`config.mk`:
```
export PLATFORM = ihp-sg13g2
export DESIGN_NAME = frame_streamer
export DESIGN_NICKNAME = d
export VERILOG_FILES = /design/src/rtl/dsp_pkg.sv /design/src/rtl/frame_bank.sv /design/src/rtl/frame_streamer.sv
export SDC_FILE = /design/constraint.sdc
export NUM_CORES = 2
export LEC_CHECK = 0
export BUFFER_PORTS_ARGS = -buffer_cell sg13g2_buf_2
export CORE_UTILIZATION = 59
export CTS_CLUSTER_DIAMETER = 80
export DETAILED_ROUTE_END_ITERATION = 6
export GPL_ROUTABILITY_DRIVEN = 0
export HOLD_SLACK_MARGIN = 0.1
export PLACE_DENSITY = 0.82
export SLEW_MARGIN = 20
export SYNTH_ARGS = -nofsm -noshare
export SYNTH_HDL_FRONTEND = slang
export SYNTH_SLANG_ARGS = --single-unit
export TNS_END_PERCENT = 5
```
`constraint.sdc`:
```
create_clock -name clk -period 2.2 [get_ports clk]
set_clock_uncertainty 0.1 [all_clocks]
set_input_delay 0.11 -clock clk [delete_from_list [all_inputs] [get_ports clk]]
set_output_delay 0.11 -clock clk [all_outputs]
set_load 0.01 [all_outputs]
```
`src/rtl/dsp_pkg.sv`:
```
// Shared DSP-chain defaults, the sample type and the frame streamer state encoding.
// No logic here.
// No flow control here.
package dsp_pkg;
  localparam int DEF_SAMPLE_BITS = 12;
  localparam int DEF_WINDOW_SIZE = 128;

  typedef logic [DEF_SAMPLE_BITS-1:0] sample_t;

  typedef enum logic {
    IDLE   = 1'b0,
    STREAM = 1'b1
  } stream_state_e;
endpackage

```
`src/rtl/frame_bank.sv`:
```
// One frame buffer: whole-frame parallel write, single indexed read.
// Write lands one cycle after wr_en; read is combinational from stored contents.
// No backpressure; the owner decides when to write.
module frame_bank #(
  parameter int SAMPLE_BITS = 12,
  parameter int WINDOW_SIZE = 128,
  parameter int IDX_W       = $clog2(WINDOW_SIZE)
) (
  input  logic                                    clk,
  input  logic                                    wr_en,
  input  logic [0:WINDOW_SIZE-1][SAMPLE_BITS-1:0] wr_frame,
  input  logic [IDX_W-1:0]                        rd_idx,
  output logic [SAMPLE_BITS-1:0]                  rd_data
);
  logic [0:WINDOW_SIZE-1][SAMPLE_BITS-1:0] mem_q;
  logic [0:WINDOW_SIZE-1][SAMPLE_BITS-1:0] mem_d;

  always_comb begin
    mem_d = mem_q;
    if (wr_en) mem_d = wr_frame;
  end

  // Contents are deliberately not reset; validity is tracked by the owner.
  always_ff @(posedge clk) begin
    mem_q <= mem_d;
  end

  assign rd_data = mem_q[rd_idx];
endmodule

```
`src/rtl/frame_streamer.sv`:
```
// Serialises parallel windowed frames into a sample stream with one-frame look-ahead buffering.
// Latency: first sample valid one cycle after the capturing frame_valid.
// Backpressure: m_ready stalls the stream; a third frame arriving while both banks are busy is dropped.
module frame_streamer
  import dsp_pkg::*;
#(
  parameter int SAMPLE_BITS = DEF_SAMPLE_BITS,
  parameter int WINDOW_SIZE = DEF_WINDOW_SIZE
) (
  input  logic                                    clk,
  input  logic                                    rst,
  input  logic [0:WINDOW_SIZE-1][SAMPLE_BITS-1:0] frame_in,
  input  logic                                    frame_valid,
  output logic [SAMPLE_BITS-1:0]                  m_data,
  output logic [$clog2(WINDOW_SIZE)-1:0]          m_index,
  output logic                                    m_valid,
  input  logic                                    m_ready,
  output logic                                    m_last,
  output logic                                    overflow,
  output logic [7:0]                              drop_count
);
  localparam int IDX_W = $clog2(WINDOW_SIZE);
  localparam logic [IDX_W-1:0] LAST_IDX = IDX_W'(WINDOW_SIZE - 1);

  stream_state_e    state_q, state_d;
  logic             act_sel_q, act_sel_d;
  logic             pend_q, pend_d;
  logic [IDX_W-1:0] idx_q, idx_d;
  logic             overflow_q, overflow_d;
  logic [7:0]       drop_q, drop_d;

  logic                   wr_act, wr_pend;
  logic [1:0]             wr_en;
  logic [SAMPLE_BITS-1:0] rd_data [2];
  logic                   xfer, eof;

  assign m_valid = (state_q == STREAM);
  assign xfer    = m_valid && m_ready;
  assign eof     = xfer && (idx_q == LAST_IDX);

  always_comb begin
    state_d    = state_q;
    act_sel_d  = act_sel_q;
    pend_d     = pend_q;
    idx_d      = idx_q;
    overflow_d = overflow_q;
    drop_d     = drop_q;
    wr_act     = 1'b0;
    wr_pend    = 1'b0;
    case (state_q)
      IDLE: begin
        if (frame_valid) begin
          wr_act  = 1'b1;
          state_d = STREAM;
          idx_d   = '0;
        end
      end
      STREAM: begin
        if (xfer) idx_d = idx_q + IDX_W'(1);
        if (eof) begin
          idx_d = '0;
          if (pend_q) begin
            // The retiring bank is free again, so a coincident frame refills it as the new pending.
            act_sel_d = !act_sel_q;
            pend_d    = frame_valid;
            wr_act    = frame_valid;
          end else if (frame_valid) begin
            wr_act = 1'b1;
          end else begin
            state_d = IDLE;
          end
        end else if (frame_valid) begin
          if (!pend_q) begin
            wr_pend = 1'b1;
            pend_d  = 1'b1;
          end else begin
            overflow_d = 1'b1;
            drop_d     = (drop_q == 8'hFF) ? drop_q : drop_q + 8'd1;
          end
        end
      end
      default: state_d = IDLE;
    endcase
  end

  always_comb begin
    wr_en = 2'b00;
    if (!rst) begin
      if (wr_act)  wr_en[act_sel_q]  = 1'b1;
      if (wr_pend) wr_en[!act_sel_q] = 1'b1;
    end
  end

  always_ff @(posedge clk) begin
    if (rst) begin
      state_q    <= IDLE;
      act_sel_q  <= 1'b0;
      pend_q     <= 1'b0;
      idx_q      <= '0;
      overflow_q <= 1'b0;
      drop_q     <= 8'd0;
    end else begin
      state_q    <= state_d;
      act_sel_q  <= act_sel_d;
      pend_q     <= pend_d;
      idx_q      <= idx_d;
      overflow_q <= overflow_d;
      drop_q     <= drop_d;
    end
  end

  for (genvar b = 0; b < 2; b++) begin : g_bank
    frame_bank #(
      .SAMPLE_BITS(SAMPLE_BITS),
      .WINDOW_SIZE(WINDOW_SIZE),
      .IDX_W      (IDX_W)
    ) u_bank (
      .clk     (clk),
      .wr_en   (wr_en[b]),
      .wr_frame(frame_in),
      .rd_idx  (idx_q),
      .rd_data (rd_data[b])
    );
  end

  assign m_data     = m_valid ? rd_data[act_sel_q] : '0;
  assign m_index    = idx_q;
  assign m_last     = m_valid && (idx_q == LAST_IDX);
  assign overflow   = overflow_q;
  assign drop_count = drop_q;
endmodule

```
==> flow_summary_export.csv <==
group,metric,value,unit
status,outcome,"finished with violations",
status,violations,"fanout limit, setup timing",
clock_network,cts_tree,"done",
logic_synthesis,synth_comb_area_leader,"multiplexers",
clock_network,worstSkewPairLatency,0.50,ns
timing,rsz0062_at_grt,"yes",
global_routing,grt_pass1_wl,1480000,µm
timing,relSlewSlack,68.7,%
global_routing,grt_pass1_vias,131000,
worst_setup_path,arrival,3.23,ns
worst_setup_path,r2r-end,"g_bank[0].u_bank.mem_q[117]$_DFFE_PP_",
worst_setup_path,required,1.99,ns
clock_network,clock_tree.buffer_depth,4,
logic_synthesis,muxShareOfSynthArea,31.9,%
pwr,leakage,9040,nW
pwr,max-vdd-ir-drop,28.2,mV
logic_synthesis,seq_area_frac_synth,56.3,%
floorplanning,ios,1570,
floorplanning,rows,178,
clock_network,cts_buffers,478,
logic_synthesis,yosys_warnings,1,
logic_synthesis,synth_xor_area_share,0.0378,%
worst_setup_path,worstReg2RegStart,"m_index[2]$_SDFFE_PP0P_",
placement,place_inst,14600,
finish,area_growth_syn_to_layout,44.4,%
global_routing,antenna_found_initial,75,
timing,finalSetupViolCount,2007,
routing,final_antenna_net_count,0,
timing,fmax,291,MHz
routing,wl_metal2,513000,µm
hold_path,min_path_cells,1,
timing,hold_violations,0,
finish,utilization,85.5,%
routing,routed_via_density,8.19,
timing,setup_slack,-1.24,ns
worst_setup_path,critical_path_class,"flop to primary output",
hold_path,min_to,"g_bank[1].u_bank.mem_q[1016]$_DFFE_PP_",
flow_run,max_cap_viol_count,0,
routing,wire_per_inst,68.9,µm
logic_synthesis,synth_simple_gate_area_share,1.83,%
routing,drt_first_pass_iters,6,
global_routing,grt_usage,27.6,%
worst_setup_path,critPathLaunchType,"flop",
clock_network,root_buffer,"buf_16",
worst_setup_path,rr_worst_depth,19,
logic_synthesis,synth.cell_area,0.269,mm²
floorplanning,n_tap_cell,0,
floorplanning,start_util,59.2,%
routing,drcViolationCount,0,
finish,fin_cells,18300,
floorplanning,fp.coreArea,0.454,mm²
logic_synthesis,ys_ff_latch,3091,
worst_setup_path,rrSetupSlack,-0.26,ns
timing,drv_fanout,3,
logic_synthesis,yosysUniqueCellTypes,37,
placement,io_buffers,1569,
worst_setup_path,cp-end-kind,"primary output",
placement,place_hpwl,629000,µm
finish,drive_gt1_share,18.8,%
worst_setup_path,path_max_fanout,8,
logic_synthesis,syn-instance-count,8996,
finish,num-fill-cells,10400,
timing,slew_violations,0,
timing,tns,-136.88,ns
logic_synthesis,postSynthAreaPerCell,29.9,µm²
hold_path,hp-start,"g_bank[1].u_bank.mem_q[1016]$_DFFE_PP_",
routing,metal4_length,302000,µm
floorplanning,die_width,710,µm
timing,min_period,3.44,ns
clock_network,path_clk_slew,0.02,ns
routing,wl_metal3,435000,µm
finish,nets,19800,
floorplanning,die_y,710,µm
pwr,powerDensity,479,mW/mm²
routing,initialDrtViolationCount,25100,
routing,wl,1260000,µm
logic_synthesis,synth_compound_area_share,2.41,%
timing,worst_slew_pin_slew,0.785,ns
routing,num_vias,150000,
clock_network,cts_sinks,3091,
global_routing,overflow,0,
hold_path,hold_path_class,"flop to flop",
timing,period_share,156,%
clock_network,h-tree-depth,6,
floorplanning,dieArea,0.504,mm²
global_routing,grt_start_max_net_pins,17,
critical path, cell delays in order (launching register included):
cell and delay (ns):
dfrbpq_2 0.21, buf_16 0.10, buf_16 0.09, buf_16 0.09
buf_8 0.09, buf_2 0.11, mux4_1 0.20, nand2_1 0.10
nand3_1 0.42, buf_2 0.22, o21ai_1 0.10, nand2_1 0.09
nand4_1 0.08, nand4_1 0.55, buf_2 0.23
metrics by stage:
| stage | worst slack, ns | hold slack, ns | cell area [µm²] | power [mW] |
|---|---|---|---|---|
| finish | -1.24 | 0.217 | 388000 | 186 |
| global route | -1.44 | 0.121 | 388000 | 186 |
| CTS | -1.18 | -0.394 | 385000 | 173 |
| detailed placement | -1.09 | 0.185 | 309000 | 117 |
| global placement | -1.11 | 0.182 | 309000 | 116 |
| floorplan | 0.445 | 0.141 | 291000 | 109 |
power by group:
group,switching (mW),internal [mW],total (mW)
clock network,21.6,35.1,56.7
registers,8.55,92.0,101
logic,13.5,15.1,28.6
layer usage:
metal / global-route usage [%] / share of wire, % / up-vias
Metal2: 64.8 / 41 / 74700
Metal3: 35.9 / 34 / 21300
Metal4: 13.0 / 24 / 1594
Metal5: 0.371 / 1.1 / -
Metal1: - / - / 52700
worst max path at each step:
stage / slack (ns) / end / depth (start not counted) / from
6_report: -1.24 / m_data[6] / 14 / m_index[1]$_SDFFE_PP0P_
4_1_cts: -1.18 / m_data[7] / 13 / m_index[2]$_SDFFE_PP0P_
3_3_place_gp: -1.11 / m_data[7] / 13 / m_index[2]$_SDFFE_PP0P_
2_1_floorplan: 0.45 / m_data[1] / 10 / m_index[2]$_SDFFE_PP0P_
5_1_grt: -1.44 / m_data[6] / 14 / m_index[1]$_SDFFE_PP0P_
3_5_place_dp: -1.09 / m_data[7] / 13 / m_index[2]$_SDFFE_PP0P_
state kept, by name (all words and copies together), names as in the netlist:
name / count
act_sel_q: 1
drop_count: 8
g_bank.u_bank.mem_q: 3072
m_index: 7
m_valid: 1
overflow: 1
pend_q: 1
synthesized netlist by cell type (all sizes together):
cell type,instances,area share [%]
a221oi,102,0.55
or4,5,0.027
a21oi,153,0.52
nor4,12,0.049
o21ai,194,0.65
and4,3,0.016
and3,6,0.028
nand4,28,0.11
mux2,3269,22
nor3,28,0.097
xnor2,2,0.011
and2,51,0.17
nor2b,17,0.057
xor2,5,0.027
tiehi,1,0.0027
mux4,697,9.9
nand3,47,0.16
dfrbpq,3091,56
nand2,117,0.32
buf,711,7.4
a21o,30,0.14
inv,34,0.073
or2,14,0.047
or3,2,0.0095
nor2,131,0.36
nand3b,3,0.014
a22oi,135,0.54
nand2b,108,0.36
cells in the final DEF (no fill, tap or decap), drive strengths merged, types with 6 or more instances in the layout:
| cell | n |
|---|---|
| buf | 3834 |
| mux2 | 3269 |
| tiehi | 3091 |
| dfrbpq | 3091 |
| dlygate4sd3 | 3078 |
| mux4 | 697 |
| o21ai | 194 |
| a21oi | 153 |
| a22oi | 135 |
| nor2 | 131 |
| nand2 | 117 |
| nand2b | 108 |
| a221oi | 102 |
| and2 | 51 |
| antennanp | 48 |
| nand3 | 47 |
| inv | 37 |
| a21o | 30 |
| nand4 | 28 |
| nor3 | 28 |
| nor2b | 17 |
| or2 | 14 |
| nor4 | 12 |
| and3 | 6 |
cells by family after synthesis:
kind of cell | after synthesis
xor gates and xnor gates | 7
muxes | 3966
DFF | 3091
buffers and inverters | 745
other | 1
and+or+nand+nor | 572
AOI/OAI and AO/OA | 614
what timing repair did:
item                       4_1_cts  5_1_grt
resized for setup              218      293
hold buffers                  3034       44
setup buffers                   47       56
hold endpoints to repair      3091       44
pin swaps                       57       97
setup endpoints to repair     2873     3018
cell type report:
type	instances	area (µm²)	share of cell area [%]
inverters	34	200	0.0514
flip-flops and latches	3091	151000	39.0
tie cells	3091	22400	5.78
repair buffers	6381	91800	23.7
diodes	48	261	0.0673
clock buffers	531	24100	6.20
clock inverters	3	27.2	0.00701
multi-input cells	5159	97800	25.2
No activity file was read; power rests on OpenSTA's default activity.
